Note: the PDK is modified. The flow below ran on IHP SG13G2 with a modified .lib file, in which the cells' delays, pin capacitances and power were randomly rescaled. The results are therefore not those of the original IHP SG13G2. The other PDK files (.lef, .gds, wire RC) are unchanged.

### config.mk
export PLATFORM = ihp-sg13g2
export DESIGN_NAME = mygo_chan_fifo
export DESIGN_NICKNAME = d
export VERILOG_FILES = /design/src/rtl/mygo_fifo_pkg.sv /design/src/rtl/mygo_fifo_mem.sv /design/src/rtl/mygo_chan_fifo.sv
export SDC_FILE = /design/constraint.sdc
export NUM_CORES = 1
export LEC_CHECK = 0
export ABC_AREA = 1
export ABC_CLOCK_PERIOD_IN_PS = 1100
export BUFFER_PORTS_ARGS = -buffer_cell sg13g2_buf_1
export CAP_MARGIN = 10
export CORE_MARGIN = 25
export CORE_UTILIZATION = 55
export CTS_CLUSTER_SIZE = 7
export DETAILED_ROUTE_END_ITERATION = 8
export HOLD_SLACK_MARGIN = 0.06
export LIB_FILES = /design/modified/sg13g2_stdcell_typ_1p20V_25C.lib
export PLACE_DENSITY = 0.86
export REMOVE_ABC_BUFFERS = 1
export SETUP_SLACK_MARGIN = 0.5
export SKIP_CTS_REPAIR_TIMING = 1
export SLEW_MARGIN = 20
export SYNTH_ARGS = -nofsm -noshare
export SYNTH_HDL_FRONTEND = slang
export SYNTH_HIERARCHICAL = 1
export SYNTH_SLANG_ARGS = --single-unit
### constraint.sdc
create_clock -name clk -period 1.1 [get_ports clk]
set_clock_uncertainty 0.05 [all_clocks]
set_input_delay 0 -clock clk [delete_from_list [all_inputs] [get_ports clk]]
set_output_delay 0 -clock clk [all_outputs]
set_load 0.01 [all_outputs]
### src/rtl/mygo_fifo_pkg.sv
// Shared helpers and types for the Go channel FIFO.
// Sizing functions stay valid for degenerate depths (0 and 1).
package mygo_fifo_pkg;

    // Ceiling log2 that never returns less than 1, so vectors keep a width.
    function automatic int safe_clog2(input int value);
        return (value <= 2) ? 1 : $clog2(value);
    endfunction

    // Pointer width for a buffer of the given depth.
    function automatic int addr_bits_for(input int depth);
        return safe_clog2(depth);
    endfunction

    // Occupancy counter width, which must be able to hold the value DEPTH itself.
    function automatic int count_bits_for(input int depth);
        return safe_clog2(depth + 1);
    endfunction

    typedef enum logic [1:0] {
        CH_OPEN    = 2'd0,
        CH_CLOSING = 2'd1,
        CH_CLOSED  = 2'd2
    } chan_state_e;

endpackage

### src/rtl/mygo_fifo_mem.sv
// Storage array for the channel FIFO. It has one synchronous write port
// and a combinational read port.
module mygo_fifo_mem
    import mygo_fifo_pkg::*;
#(
    parameter int WIDTH     = 32,
    parameter int DEPTH     = 2,
    parameter int ADDR_BITS = addr_bits_for(DEPTH)
) (
    input  logic                 clk,
    input  logic                 we,
    input  logic [ADDR_BITS-1:0] waddr,
    input  logic [WIDTH-1:0]     wdata,
    input  logic [ADDR_BITS-1:0] raddr,
    output logic [WIDTH-1:0]     rdata
);

    logic [WIDTH-1:0] mem [DEPTH];

    // Payload storage needs no reset because out_valid gates every read.
    always_ff @(posedge clk) begin
        if (we) begin
            mem[waddr] <= wdata;
        end
    end

    assign rdata = mem[raddr];

endmodule

### src/rtl/mygo_chan_fifo.sv
// Go channel FIFO with close() semantics. DEPTH=0 builds an unbuffered rendezvous channel.
// Optional macro MYGO_CHAN_HWM_EN adds a sticky high-water-mark output named hwm.
module mygo_chan_fifo
    import mygo_fifo_pkg::*;
#(
    parameter int WIDTH      = 32,
    parameter int DEPTH      = 2,
    parameter int REG_READY  = 1,
    parameter int COUNT_BITS = count_bits_for(DEPTH)
) (
    input  logic                  clk,
    input  logic                  rst,
    input  logic [WIDTH-1:0]      in_data,
    input  logic                  in_valid,
    output logic                  in_ready,
    input  logic                  in_close,
    output logic [WIDTH-1:0]      out_data,
    output logic                  out_valid,
    input  logic                  out_ready,
    output logic                  out_closed,
    output logic [COUNT_BITS-1:0] count
`ifdef MYGO_CHAN_HWM_EN
    ,
    output logic [COUNT_BITS-1:0] hwm
`endif
);

    localparam int ADDR_BITS = addr_bits_for(DEPTH);
    localparam logic [COUNT_BITS-1:0] DEPTH_C = COUNT_BITS'(DEPTH);

    // Handshake: a transfer happens on a side in any cycle where valid and ready
    // are both high. A producer holds in_data stable while in_valid waits for in_ready.
    logic                  push;
    logic                  pop;
    logic                  closed;
    chan_state_e           state_q;
    chan_state_e           state_d;
    logic [COUNT_BITS-1:0] count_q;
    logic [COUNT_BITS-1:0] count_d;

    assign push   = in_valid & in_ready;
    assign pop    = out_valid & out_ready;
    assign closed = (state_q != CH_OPEN);

    generate
        if (DEPTH == 0) begin : g_rdv
            // No storage here. The producer and consumer meet in the same cycle.
            assign out_valid = in_valid & ~closed;
            assign out_data  = in_data;
            assign in_ready  = out_ready & ~closed;
            assign count_d   = '0;
        end else begin : g_buf
            localparam logic [ADDR_BITS-1:0] LAST_ADDR = ADDR_BITS'(DEPTH - 1);

            logic [ADDR_BITS-1:0] wptr_q;
            logic [ADDR_BITS-1:0] rptr_q;

            if (REG_READY != 0) begin : g_reg_ready
                assign in_ready = ~closed & (count_q < DEPTH_C);
            end else begin : g_comb_ready
                // A full buffer still accepts a push when the head leaves in the same cycle.
                assign in_ready = ~closed & ((count_q < DEPTH_C) | out_ready);
            end

            assign out_valid = (count_q != '0);

            always_comb begin
                count_d = count_q;
                if (push && !pop) begin
                    count_d = count_q + 1'b1;
                end else if (pop && !push) begin
                    count_d = count_q - 1'b1;
                end
            end

            always_ff @(posedge clk or negedge rst) begin
                if (!rst) begin
                    wptr_q <= '0;
                    rptr_q <= '0;
                end else begin
                    if (push) begin
                        wptr_q <= (wptr_q == LAST_ADDR) ? '0 : wptr_q + 1'b1;
                    end
                    if (pop) begin
                        rptr_q <= (rptr_q == LAST_ADDR) ? '0 : rptr_q + 1'b1;
                    end
                end
            end

            mygo_fifo_mem #(
                .WIDTH     (WIDTH),
                .DEPTH     (DEPTH),
                .ADDR_BITS (ADDR_BITS)
            ) u_mem (
                .clk   (clk),
                .we    (push),
                .waddr (wptr_q),
                .wdata (in_data),
                .raddr (rptr_q),
                .rdata (out_data)
            );
        end
    endgenerate

    // A push that coincides with in_close is enqueued first, so the channel then closes behind it.
    always_comb begin
        state_d = state_q;
        case (state_q)
            CH_OPEN: begin
                if (in_close) begin
                    state_d = (count_q == '0 && !push) ? CH_CLOSED : CH_CLOSING;
                end
            end
            CH_CLOSING: begin
                if (count_q == '0) begin
                    state_d = CH_CLOSED;
                end
            end
            default: state_d = CH_CLOSED;
        endcase
    end

    always_ff @(posedge clk or negedge rst) begin
        if (!rst) begin
            state_q <= CH_OPEN;
            count_q <= '0;
        end else begin
            state_q <= state_d;
            count_q <= count_d;
        end
    end

    assign count      = count_q;
    assign out_closed = closed & (count_q == '0);

`ifdef MYGO_CHAN_HWM_EN
    logic [COUNT_BITS-1:0] hwm_q;

    always_ff @(posedge clk or negedge rst) begin
        if (!rst) begin
            hwm_q <= '0;
        end else if (count_d > hwm_q) begin
            hwm_q <= count_d;
        end
    end

    assign hwm = hwm_q;
`endif

endmodule

### ihp-sg13g2_excerpts/config.mk
# Excerpt of ihp-sg13g2/config.mk
# A value set with ?= is a default, which the design's own settings replace.
export DONT_USE_CELLS += \
sg13g2_lgcp_1 \
sg13g2_sighold \
sg13g2_slgcp_1 \
sg13g2_dfrbp_2
export CORE_MARGIN ?= 17.5
export PLACE_DENSITY ?= 0.65
export MIN_ROUTING_LAYER    ?= Metal2
export MAX_ROUTING_LAYER    ?= Metal5
### ihp-sg13g2_excerpts/tech.lef
# Excerpt of ihp-sg13g2/lef/sg13g2_tech.lef
LAYER Metal2
  TYPE ROUTING ;
  DIRECTION VERTICAL ;
  PITCH 0.48 ;
  WIDTH 0.20 ;
END Metal2
LAYER Metal3
  TYPE ROUTING ;
  DIRECTION HORIZONTAL ;
  PITCH 0.42 ;
  WIDTH 0.20 ;
END Metal3
LAYER Metal4
  TYPE ROUTING ;
  DIRECTION VERTICAL ;
  PITCH 0.48 ;
  WIDTH 0.20 ;
END Metal4
LAYER Metal5
  TYPE ROUTING ;
  DIRECTION HORIZONTAL ;
  PITCH 0.42 ;
  WIDTH 0.20 ;
END Metal5
# Excerpt of ihp-sg13g2/lef/sg13g2_stdcell.lef
SITE CoreSite
  CLASS CORE ;
  SIZE 0.48 BY 3.78 ;
END CoreSite
### ihp-sg13g2_excerpts/setRC.tcl
# Excerpt of ihp-sg13g2/setRC.tcl
# Resistance in kohm and capacitance in pF, per um of wire. Final timing uses extracted values instead.
set_layer_rc -layer Metal2 -resistance 2.53519E-03 -capacitance 1.69121E-04
set_layer_rc -layer Metal3 -resistance 1.54329E-03 -capacitance 1.82832E-04
set_layer_rc -layer Metal4 -resistance 6.31424E-04 -capacitance 1.66454E-04
set_layer_rc -layer Metal5 -resistance 6.84051E-04 -capacitance 8.57431E-05
set_wire_rc -signal -resistance 2.07259E-03 -capacitance 1.73072E-04
set_wire_rc -clock -resistance 2.48603E-03 -capacitance 1.44812E-04
### ihp-sg13g2_excerpts/modified/cells.lib
/* Modified .lib (not the original IHP SG13G2 values) */
/* An excerpt, not the whole library; the values are the modified ones that the flow read. It holds,
   for a selection of cell families, the type with the most instances after synthesis of the first
   run. Some cells of the worst setup path after synthesis of the first run are included. Delay
   tables are given for some arcs of that path, cut to the rows and columns near its slews and
   loads. Further tables are examples, with their first few index points only. Everything else is
   left out. */
/* /design/modified/sg13g2_stdcell_typ_1p20V_25C.lib (modified) */
library (sg13g2_stdcell_typ_1p20V_25C) {
  delay_model : table_lookup;
  capacitive_load_unit (1,pf);
  leakage_power_unit : "1pW";
  time_unit : "1ns";
  voltage_unit : "1V";
  nom_voltage : 1.2;
  power_lut_template (POWER_7x7ds1) {
    variable_1 : input_transition_time;
    variable_2 : total_output_net_capacitance;
  }
  lu_table_template (TIMING_DELAY_7x7ds1) {
    variable_1 : input_net_transition;
    variable_2 : total_output_net_capacitance;
  }
  power_lut_template (passive_POWER_7x1ds1) {
    variable_1 : input_transition_time;
  }
  cell (sg13g2_a21oi_1) {
    area : 9.072;
    cell_leakage_power : 90.4368;
    pin (Y) {
      direction : "output";
      function : "!((A1*A2)+B1)";
      timing () {
        related_pin : "A1";
        timing_sense : negative_unate;
        timing_type : combinational;
        cell_rise (TIMING_DELAY_7x7ds1) {
          index_1 ("0.0186, 0.0966, 0.174");
          index_2 ("0.001, 0.0234");
          values ( \
            "0.0534776, 0.203721", \
            "0.0828185, 0.240725", \
            "0.0988797, 0.271835" \
          );
        }
      }
    }
    pin (A1) {
      direction : "input";
      capacitance : 0.00283308;
      rise_capacitance : 0.00280676;
      fall_capacitance : 0.0028594;
    }
    pin (A2) {
      direction : "input";
      capacitance : 0.00286652;
      rise_capacitance : 0.00291007;
      fall_capacitance : 0.00282297;
    }
    pin (B1) {
      direction : "input";
      capacitance : 0.00270559;
      rise_capacitance : 0.00277187;
      fall_capacitance : 0.00263932;
    }
  }
  cell (sg13g2_buf_2) {
    area : 9.072;
    cell_leakage_power : 148.867;
    pin (X) {
      direction : "output";
      function : "A";
      timing () {
        related_pin : "A";
        timing_sense : positive_unate;
        timing_type : combinational;
        cell_rise (TIMING_DELAY_7x7ds1) {
          index_1 ("0.0186, 0.0966, 0.174");
          index_2 ("0.001, 0.0468");
          values ( \
            "0.0465367, 0.104748", \
            "0.077612, 0.13672", \
            "0.0977184, 0.158056" \
          );
        }
      }
    }
    pin (A) {
      direction : "input";
      capacitance : 0.00240972;
      rise_capacitance : 0.00244996;
      fall_capacitance : 0.00236948;
    }
  }
  cell (sg13g2_dfrbpq_1) {
    area : 48.9888;
    cell_leakage_power : 602.409;
    pin (Q) {
      direction : "output";
      function : "IQ";
      timing () {
        related_pin : "CLK";
        timing_sense : non_unate;
        timing_type : rising_edge;
        cell_fall (TIMING_DELAY_7x7ds1) {
          index_1 ("0.0186, 0.0966, 0.174");
          index_2 ("0.001, 0.0234, 0.039");
          values ( \
            "0.131142, 0.17775, 0.207171", \
            "0.16311, 0.209825, 0.239363", \
            "0.1846, 0.231291, 0.260796" \
          );
        }
      }
    }
    pin (CLK) {
      direction : "input";
      capacitance : 0.00185569;
      rise_capacitance : 0.00198946;
      fall_capacitance : 0.00169961;
      internal_power () {
        rise_power (passive_POWER_7x1ds1) {
          index_1 ("0.0186, 0.0966");
          values ( \
            "0.00662808, 0.0063963" \
          );
        }
      }
    }
    pin (D) {
      direction : "input";
      capacitance : 0.000951145;
      rise_capacitance : 0.000944385;
      fall_capacitance : 0.000957912;
    }
    pin (RESET_B) {
      direction : "input";
      capacitance : 0.00340806;
      rise_capacitance : 0.00341472;
      fall_capacitance : 0.00340251;
    }
    ff (IQ,IQN) {
      clear : "RESET_B'";
      clocked_on : "CLK";
      next_state : "D";
    }
  }
  cell (sg13g2_inv_1) {
    area : 5.4432;
    cell_leakage_power : 58.593;
    pin (Y) {
      direction : "output";
      function : "!(A)";
      timing () {
        related_pin : "A";
        timing_sense : negative_unate;
        timing_type : combinational;
        cell_rise (TIMING_DELAY_7x7ds1) {
          index_1 ("0.0966, 0.174, 0.3294");
          index_2 ("0.001, 0.0234");
          values ( \
            "0.0418251, 0.133748", \
            "0.0519323, 0.169082", \
            "0.0645225, 0.223741" \
          );
        }
      }
    }
    pin (A) {
      direction : "input";
      capacitance : 0.00226529;
      rise_capacitance : 0.00230617;
      fall_capacitance : 0.00222441;
    }
  }
  cell (sg13g2_mux2_1) {
    area : 18.144;
    cell_leakage_power : 248.802;
    pin (X) {
      direction : "output";
      function : "(!S*A0)+(S*A1)";
      timing () {
        related_pin : "A0";
        timing_sense : positive_unate;
        timing_type : combinational;
        cell_rise (TIMING_DELAY_7x7ds1) {
          index_1 ("0.0186, 0.0966, 0.174");
          index_2 ("0.001, 0.0234");
          values ( \
            "0.0528785, 0.100146", \
            "0.0766482, 0.124138", \
            "0.0928234, 0.140911" \
          );
        }
      }
      internal_power () {
        related_pin : "S";
        rise_power (POWER_7x7ds1) {
          index_1 ("0.0186, 0.0966, 0.174");
          index_2 ("0.001, 0.0234, 0.039");
          values ( \
            "0.0061722, 0.00643101, 0.00644971", \
            "0.00611009, 0.00635578, 0.00639549", \
            "0.00608888, 0.00628642, 0.0063283" \
          );
        }
      }
    }
    pin (A0) {
      direction : "input";
      capacitance : 0.00272494;
      rise_capacitance : 0.00276655;
      fall_capacitance : 0.00268332;
    }
    pin (A1) {
      direction : "input";
      capacitance : 0.00282692;
      rise_capacitance : 0.00286836;
      fall_capacitance : 0.00278547;
    }
    pin (S) {
      direction : "input";
      capacitance : 0.0049493;
      rise_capacitance : 0.00499466;
      fall_capacitance : 0.00490395;
    }
  }
  cell (sg13g2_nand2_1) {
    area : 7.2576;
    cell_leakage_power : 70.6837;
    pin (Y) {
      direction : "output";
      function : "!(A*B)";
      internal_power () {
        related_pin : "B";
        rise_power (POWER_7x7ds1) {
          index_1 ("0.0186, 0.0966");
          index_2 ("0.001, 0.0234, 0.039");
          values ( \
            "0.00115089, 0.00123794, 0.00122338", \
            "0.00106088, 0.00115762, 0.00116069" \
          );
        }
      }
    }
    pin (A) {
      direction : "input";
      capacitance : 0.00219331;
      rise_capacitance : 0.00222501;
      fall_capacitance : 0.00216161;
    }
    pin (B) {
      direction : "input";
      capacitance : 0.00226337;
      rise_capacitance : 0.00235298;
      fall_capacitance : 0.00217375;
    }
  }
  cell (sg13g2_nand2_2) {
    area : 10.8864;
    pin (Y) {
      direction : "output";
      function : "!(A*B)";
      timing () {
        related_pin : "B";
        timing_sense : negative_unate;
        timing_type : combinational;
        cell_rise (TIMING_DELAY_7x7ds1) {
          index_1 ("0.0186, 0.0966");
          index_2 ("0.001, 0.0468, 0.078");
          values ( \
            "0.0231359, 0.0849052, 0.125757", \
            "0.0458463, 0.125494, 0.167593" \
          );
        }
      }
    }
    pin (A) {
      direction : "input";
      capacitance : 0.00424963;
      rise_capacitance : 0.00432001;
      fall_capacitance : 0.00417926;
    }
    pin (B) {
      direction : "input";
      capacitance : 0.00434198;
      rise_capacitance : 0.00452376;
      fall_capacitance : 0.0041602;
    }
  }
  cell (sg13g2_nor2_2) {
    area : 10.8864;
    cell_leakage_power : 112.785;
    pin (Y) {
      direction : "output";
      function : "!(A+B)";
      timing () {
        related_pin : "A";
        timing_sense : negative_unate;
        timing_type : combinational;
        cell_rise (TIMING_DELAY_7x7ds1) {
          index_1 ("0.0186, 0.0966");
          index_2 ("0.001, 0.0234");
          values ( \
            "0.0393946, 0.106203", \
            "0.0627281, 0.136898" \
          );
        }
      }
    }
    pin (A) {
      direction : "input";
      capacitance : 0.00464266;
      rise_capacitance : 0.00460608;
      fall_capacitance : 0.00467923;
    }
    pin (B) {
      direction : "input";
      capacitance : 0.00448346;
      rise_capacitance : 0.0046009;
      fall_capacitance : 0.00436601;
    }
  }
  cell (sg13g2_o21ai_1) {
    area : 9.072;
    cell_leakage_power : 97.5128;
    pin (Y) {
      direction : "output";
      function : "!((A1+A2)*B1)";
      timing () {
        related_pin : "A1";
        timing_sense : negative_unate;
        timing_type : combinational;
        cell_rise (TIMING_DELAY_7x7ds1) {
          index_1 ("0.0186, 0.0966, 0.174");
          index_2 ("0.001, 0.0234, 0.039");
          values ( \
            "0.0695152, 0.232572, 0.344223", \
            "0.0991622, 0.266273, 0.378219", \
            "0.118439, 0.295116, 0.407471" \
          );
        }
      }
    }
    pin (A1) {
      direction : "input";
      capacitance : 0.00259609;
      rise_capacitance : 0.00266742;
      fall_capacitance : 0.00252477;
    }
    pin (A2) {
      direction : "input";
      capacitance : 0.00257226;
      rise_capacitance : 0.00271621;
      fall_capacitance : 0.00242832;
    }
    pin (B1) {
      direction : "input";
      capacitance : 0.00247142;
      rise_capacitance : 0.00254071;
      fall_capacitance : 0.00240212;
    }
  }
  cell (sg13g2_tiehi) {
    area : 7.2576;
    cell_leakage_power : 47.6142;
    pin (L_HI) {
      direction : "output";
      function : "1";
    }
  }
  cell (sg13g2_xnor2_1) {
    area : 14.5152;
    cell_leakage_power : 163.604;
    pin (Y) {
      direction : "output";
      function : "!(A^B)";
      timing () {
        related_pin : "A";
        timing_sense : non_unate;
        timing_type : combinational;
        cell_rise (TIMING_DELAY_7x7ds1) {
          index_1 ("0.0186, 0.0966");
          index_2 ("0.001, 0.0234, 0.039");
          values ( \
            "0.0337256, 0.115577, 0.171335", \
            "0.0508014, 0.135521, 0.191505" \
          );
        }
      }
    }
    pin (A) {
      direction : "input";
      capacitance : 0.00483474;
      rise_capacitance : 0.00486328;
      fall_capacitance : 0.0048062;
    }
    pin (B) {
      direction : "input";
      capacitance : 0.00437595;
      rise_capacitance : 0.00439426;
      fall_capacitance : 0.00435763;
    }
  }
}
(results with the modified .lib)
# Cells and area after synthesis of the first run, for the excerpt's cell types
[synth_cells_by_type]
columns = ["cell", "n", "total_area_um2"]
rows = [
  ["dfrbpq_1", 70, 3429.2],
  ["nand2_1", 70, 508.0],
  ["nand2_2", 63, 685.8],
  ["mux2_1", 32, 580.6],
  ["buf_2", 16, 145.2],
  ["inv_1", 6, 32.7],
  ["xnor2_1", 4, 58.1],
  ["nor2_2", 2, 21.8],
  ["a21oi_1", 2, 18.1],
  ["o21ai_1", 1, 9.1],
  ["tiehi", 1, 7.3],
  ["other types (9)", 79, 829.2],
  ["all cells", 346, 6325.0],
]

# Slew, load and delay along the worst setup path after synthesis of the first run
# No wires, ideal clock.
[synth_path_start]
kind = "register -> register"
launch_clock_arrival_ns = 0.0000
[synth_arcs]
columns = ["cell", "arc", "edge_in_out", "in_slew_ns", "fanout", "load_cap_pF", "cell_delay_ns"]
rows = [
  ["dfrbpq_1", "CLK to Q", "rise to fall", 0.0000, 3, 0.0096, 0.1413],
  ["nor2_2", "A to Y", "fall to rise", 0.0332, 4, 0.0101, 0.0714],
  ["nand3_1", "A to Y", "rise to fall", 0.0619, 3, 0.0109, 0.1141],
  ["inv_1", "A to Y", "fall to rise", 0.1105, 3, 0.0124, 0.0927],
  ["buf_4", "A to X", "rise to rise", 0.0768, 10, 0.0242, 0.1005],
  ["buf_2", "A to X", "rise to rise", 0.0358, 10, 0.0237, 0.0823],
  ["nand3_1", "B to Y", "rise to fall", 0.0494, 1, 0.0042, 0.0782],
  ["nand2_2", "B to Y", "fall to rise", 0.0597, 1, 0.0009, 0.0350],
]
[synth_capture]
arrival_time_ns = 0.7155
required_ns = 0.9511
path_slack_ns = 0.2355

(results with the modified .lib)
==> impl_metrics.csv, run 1 <==
group,metric,value,unit
outcome,outcome,"finished, violations left",
outcome,violations,"hold timing, fanout limit",
timing,tightest_slew,181,ps
grt,grt_pass1_vias,2948,
pwr,leakage,181,nW
pwr,peakVddDrop,16.9,mV
final_layout,antenna_cells,0,
logic_synthesis,ys_seq_area_share,54.2,%
grt,grt.overflow.total,0,
detailed_routing,wl_per_cell,25.4,µm
flow_run,drv_cap,0,
timing,finalWorstSetupSlack,170,ps
setup_path,critPathMaxFanout,4,
floorplan,fp.dieH,157,µm
floorplan,io_pins,74,
logic_synthesis,netlist_area,6320,µm²
floorplan,rows,27,
min_path,whs_path_depth,4,
logic_synthesis,synth-seq-cells,70,
final_layout,final_core_util,84.8,%
grt,track_usage,7.08,%
logic_synthesis,synth_area_per_cell,18.3,µm²
setup_path,reg2regPathDepth,8,
timing,fmax,1.08,GHz
grt,antenna_found_initial,0,
timing,hold_viol,1,
setup_path,cp-startpoint,"state_q[1]",
cts,clockBufferDepth,2,
floorplan,initial_core_util,58.2,%
timing,fin_setup_tns,0,ps
setup_path,end_kind,"flip-flop",
min_path,holdCritStartpoint,"in_valid",
place,dp_hpwl,9.78,mm
timing,whs,-69.6,ps
logic_synthesis,synth_top_area_share,54.2,%
logic_synthesis,synth_cell_types,20,
grt,grt_pass1_wl,19.2,mm
cts,cts_tree,"built",
logic_synthesis,syn-instance-count,346,
timing,rsz0062_at_grt,"yes",
timing,setup_violations,0,
final_layout,final_nets,605,
cts,clk_latency,260,ps
timing,finalCriticalPeriod,930,ps
cts,cts_made_buffers,17,
cts,h-tree-depth,4,
timing,finalMaxSlewViolations,0,
floorplan,die_x,157,µm
detailed_routing,wl_metal4,573,µm
detailed_routing,dr.pass1.iters,4,
detailed_routing,vias_per_cell,5.35,
setup_path,crit_type,"flip-flop to flip-flop",
detailed_routing,drt_iter0_drc,200,
floorplan,tapCellCount,0,
final_layout,drive_above_1_share,30.4,%
detailed_routing,totalWireLength,14.6,mm
logic_synthesis,netlist_top_cells_area,"dfrbpq_1 (54%), nand2_2 (11%), nand3_1 (9.3%), mux2_1 (9.2%), nand2_1 (8.0%)",
floorplan,core-area,10900,µm²
place,dp_slack,84.4,ps
setup_path,crit_required,1210,ps
min_path,min_path_type,"input pin to flip-flop",
timing,drv_fanout,1,
timing,period_share,84.5,%
setup_path,worstPathArrival,1040,ps
detailed_routing,drt-metal2-wl,8.21,mm
cts,clk_pin_slew,20,ps
pwr,p_per_area,958,nW/µm²
logic_synthesis,yosys.area.top_type,"dfrbpq_1",
grt,grt_max_degree,17,
cts,cts.sinks,70,
place,port_buffers,73,
setup_path,timing.rr.start,"state_q[1]",
timing,slew_headroom,92.8,%
floorplan,die-area,24700,µm²
detailed_routing,vias,3079,
logic_synthesis,ys_warn_count,4,
place,gp_congestion,0.544,
detailed_routing,drtAntennaViolNets,0,
detailed_routing,remaining_drc_errors,0,
cts,root_buffer,"buf_4",
setup_path,cp-start-kind,"flip-flop",
detailed_routing,wl_metal3,5.85,mm
final_layout,areaGrowthSynthToFinish,45.7,%
final timing paths:
check	endpoint	slack, ps
worst max-delay path	g_buf.u_mem/mem[1][8]	170
worst min-delay path	state_q[1]	-70
worst max register to register	g_buf.u_mem/mem[1][8]	170
worst min register to register	count[0]	180
max in group asynchronous	g_buf.rptr_q	780
min in group asynchronous	g_buf.wptr_q	200
synthesized netlist by cell type (all sizes together):
cell type	count
o21ai	1
nor3	2
buf	24
mux2	32
tiehi	1
nand2	133
nand2b	1
inv	7
xnor2	4
nand3	65
a21oi	2
nor2	3
nor2b	1
dfrbpq	70
cells in the final DEF (no fill, tap or decap), drive strengths merged:
| cell | netlist | layout |
|---|---|---|
| dfrbpq | 70 | 70 |
| nand2 | 133 | 133 |
| nor3 | 2 | 2 |
| tiehi | 1 | 64 |
| buf | 24 | 155 |
| a21oi | 2 | 2 |
| dlygate4sd3 | 0 | 36 |
| inv | 7 | 7 |
| nor2b | 1 | 1 |
| nand2b | 1 | 1 |
| mux2 | 32 | 32 |
| o21ai | 1 | 1 |
| xnor2 | 4 | 4 |
| nand3 | 65 | 65 |
| nor2 | 3 | 3 |
flip-flops by register name, indices dropped and copies added, names as in the netlist:
signal / cells
state_q: 2
g_buf.u_mem/mem: 64
count: 2
g_buf.wptr_q: 1
g_buf.rptr_q: 1
cells by family after synthesis:
kind of cell | count (synthesis) | synth area share, %
AO/OA/AOI/OAI | 3 | 0.430
XOR/XNOR | 4 | 0.918
buffers and inverters | 31 | 5.85
flip-flops | 70 | 54.2
multiplexers | 32 | 9.18
other | 1 | 0.115
AND/OR/NAND/NOR | 205 | 29.3
report_power, final:
part / switching (mW) / internal [mW] / total (mW)
clock network: 0.596 / 1.18 / 1.77
registers: 0.454 / 3.02 / 3.48
logic: 1.82 / 1.77 / 3.58
critical path, stage by stage, from the launching register on:
cell	delay (ps)
dfrbpq_2	160
nor2_2	60
nand3_1	110
inv_2	110
nand2_2	110
buf_8	100
buf_8	60
nand2_1	30
nand2_1	40
metrics by stage:
stage | cell area (µm²) | power (mW) | instances
4_1_cts | 7760 | 7.93 | 527
2_1_floorplan | 6460 | 4.86 | 385
3_3_place_gp | 7300 | 5.98 | 500
6_report | 9220 | 8.83 | 576
5_1_grt | 9220 | 9.43 | 576
3_5_place_dp | 7300 | 6.13 | 500
final cells by class:
cell class,count,area (µm²)
multi-input combinational,244,2670
clock buffer,27,464
fill,339,1660
sequential,70,3440
timing repair buffer,164,2120
inverter,7,59.9
tie,64,464
per-layer routing:
| metal | GRT usage [%] | vias up | part of all wire [%] |
|---|---|---|---|
| Metal2 | 18.0 | 1401 | 56 |
| Metal4 | 0 | 0 | 3.9 |
| Metal5 | 0 | - | 0 |
| Metal3 | 11.1 | 92 | 40 |
| Metal1 | - | 1586 | - |
Note: power is estimated with default switching activity, not from simulation.
==> inputs of run 2 (changes only) <==
--- a/config.mk
+++ b/config.mk
@@ -6,16 +6,16 @@
 export NUM_CORES = 1
 export LEC_CHECK = 0
 export ABC_AREA = 1
-export ABC_CLOCK_PERIOD_IN_PS = 1100
+export ABC_CLOCK_PERIOD_IN_PS = 800
 export BUFFER_PORTS_ARGS = -buffer_cell sg13g2_buf_1
 export CAP_MARGIN = 10
 export CORE_MARGIN = 25
-export CORE_UTILIZATION = 55
+export CORE_UTILIZATION = 50
 export CTS_CLUSTER_SIZE = 7
 export DETAILED_ROUTE_END_ITERATION = 8
 export HOLD_SLACK_MARGIN = 0.06
 export LIB_FILES = /design/modified/sg13g2_stdcell_typ_1p20V_25C.lib
-export PLACE_DENSITY = 0.86
+export PLACE_DENSITY = 0.83
 export REMOVE_ABC_BUFFERS = 1
 export SETUP_SLACK_MARGIN = 0.5
 export SKIP_CTS_REPAIR_TIMING = 1
==> constraint.sdc (replaced) <==
create_clock -name clk -period 0.8 [get_ports clk]
set_clock_uncertainty 0.05 [all_clocks]
set_input_delay 0 -clock clk [delete_from_list [all_inputs] [get_ports clk]]
set_output_delay 0 -clock clk [all_outputs]
set_load 0.01 [all_outputs]
(results with the modified .lib)
==> run 2 against run 1 <==
Net effect:
- the flow finishes with violations (hold timing, fanout limit, setup timing)
- die area rose by 6.8%
- largest power group unchanged
- first-iteration DRC count fell by 36%
- critical endpoint is now g_buf.u_mem/mem[1][10]
- non-clock buffer count fell by 28
- power rose by 41%
==> impl_metrics.csv, run 2 (synthesis results as in run 1) <==
group,metric,value,unit
outcome,outcome,"finished, violations left",
outcome,violations,"hold timing, fanout limit, setup timing",
setup_path,critPathMaxFanout,8,
pwr,p_clk_share,19.6,%
pwr,leakage,259,nW
timing,period_share,112,%
grt,grt.overflow.total,0,
grt,grt_pass1_wl,19.0,mm
min_path,min_path_type,"input pin to flip-flop",
floorplan,die-area,26400,µm²
detailed_routing,totalWireLength,13.5,mm
final_layout,layout_commonest_cell,"nand2_2",
setup_path,end_kind,"flip-flop",
detailed_routing,vias,2846,
pwr,p_comb_share,42.1,%
floorplan,fp.dieH,162,µm
detailed_routing,remaining_drc_errors,0,
place,placedCellCount,507,
timing,slew_headroom,94.0,%
pwr,p_per_area,1430,nW/µm²
place,place_area,7610,µm²
setup_path,crit_required,900,ps
final_layout,seqCellArea,3440,µm²
setup_path,crit_type,"flip-flop to flip-flop",
min_path,holdCritStartpoint,"in_data[14]",
grt,track_usage,6.49,%
cts,clk_pin_slew,20,ps
timing,rsz0062_at_grt,"yes",
detailed_routing,drt_iter0_drc,128,
cts,clk_latency,260,ps
grt,antenna_found_initial,0,
flow_run,drv_cap,0,
grt,grt_pass1_vias,2935,
setup_path,slowest_delay,150,ps
floorplan,die_x,162,µm
timing,finalMaxSlewViolations,0,
cts,cts.sinks,70,
setup_path,critical_path.slowest_cell,"dfrbpq_2",
timing,drv_fanout,1,
place,port_buffers,73,
setup_path,worstPathArrival,1000,ps
setup_path,path_cells,"nor2_2 > nand3_1 > inv_2 > buf_8 > nand2_2 > buf_4 > buf_8 > nand2_1 > nand2_1",
place,gp_congestion,0.528,
final_layout,fin_area,8670,µm²
cts,cts_made_buffers,17,
timing,setup_violations,73,
detailed_routing,vias_per_cell,5.19,
timing,fmax,1.12,GHz
min_path,whs_path_depth,3,
final_layout,final_nets,577,
final_layout,largest_reg_flops,64,
setup_path,timing.rr.start,"state_q[1]",
floorplan,io_pins,74,
final_layout,layoutNonFillerInstCount,548,
detailed_routing,drtAntennaViolNets,0,
cts,h-tree-depth,4,
final_layout,multi_input_area,2570,µm²
grt,grt_max_degree,17,
min_path,holdPathEnd,"g_buf.u_mem/mem[1][14]",
pwr,peakVddDrop,26.4,mV
floorplan,initial_core_util,51.6,%
timing,hold_viol,75,
cts,root_buffer,"buf_4",
place,dp_hpwl,9.61,mm
floorplan,rows,29,
timing,finalWorstSetupSlack,-94.2,ps
floorplan,tapCellCount,0,
timing,finalCriticalPeriod,894,ps
setup_path,ff2ff_setup_slack,-90,ps
setup_path,r2r_end,"g_buf.u_mem/mem[1][10]",
final_layout,antenna_cells,0,
timing,tightest_slew,151,ps
detailed_routing,dr.pass1.iters,4,
floorplan,core-area,12300,µm²
pwr,power_frac_seq,38.4,%
setup_path,cp-start-kind,"flip-flop",
final_layout,drive_above_1_share,33.0,%
final_layout,final_core_util,70.7,%
pwr,power.switching,3.84,mW
final_layout,areaGrowthSynthToFinish,37.1,%
detailed_routing,wl_per_cell,24.6,µm
final_layout,final_cell_mix,"nand2_2 (72), buf_1 (68), dfrbpq_1 (66)",
cts,clockBufferDepth,2,
pwr,switching_share,30.9,%
pwr,p_int,8.58,mW
setup_path,reg2regPathDepth,9,
final_layout,fillers,555,
timing,whs,-161,ps
final_layout,top_register,"g_buf.u_mem/mem",
cts,cts_tree,"built",
run 2: cell types whose count changed in the layout (fill, tap and decap cells not counted), sizes merged:
cell         delta
buf             +8
dlygate4sd3    -36
run 2: per-layer routing:
metal / share of wire, % / GRT usage (%) / up-vias / wire length [µm]
Metal3: 41 / 10.5 / 69 / 5560
Metal5: 0 / 0 / - / 0
Metal2: 56 / 16.1 / 1256 / 7530
Metal1: - / - / 1521 / -
Metal4: 2.7 / 0 / 0 / 364
run 2: power groups by stage:
stage               Sequential [mW]  Combinational [mW]  Clock (mW)
global placement               4.67                3.97           0
global route                   4.89                5.76        2.64
CTS                            4.71                4.11        2.48
floorplan                      4.75                1.93           0
finish                         4.77                5.23        2.43
detailed placement             4.72                4.08           0
run 2: stage by stage:
| stage | power, mW | setup TNS, ps | worst slack, ps |
|---|---|---|---|
| after floorplan | 6.68 | -50450 | -868 |
| after global placement | 8.64 | -1510 | -46.2 |
| after detailed placement | 8.80 | -3110 | -71.4 |
| after CTS | 11.3 | -6570 | -129 |
| after global routing | 13.3 | -9010 | -168 |
| final | 12.4 | -3330 | -94.2 |
run 2: cell type report:
class / instances / area share (%)
flip-flops and latches: 70 / 39.6
multi-input cells: 244 / 29.6
repair buffers: 136 / 19.4
tie cells: 64 / 5.36
clock buffers: 27 / 5.36
inverters: 7 / 0.649
run 2: worst max-delay path by stage:
stage                       from                endpoint  slack, ps  cells past startpoint
floorplan             state_q[0]  g_buf.u_mem/mem[0][27]       -870                      6
global placement      state_q[0]  g_buf.u_mem/mem[0][21]        -50                      9
detailed placement    state_q[0]  g_buf.u_mem/mem[0][18]        -70                      9
CTS                 g_buf.rptr_q            out_data[14]       -130                      4
global route          state_q[1]  g_buf.u_mem/mem[1][21]       -170                      9
finish                state_q[1]  g_buf.u_mem/mem[1][10]        -90                      9
run 2: worst max-delay path, delay by kind of cell (launching register included):
| kind | cells | cell delay, ps |
|---|---|---|
| buffers and inverters | 4 | 280 |
| DFF | 1 | 150 |
| and+or+nand+nor | 5 | 310 |
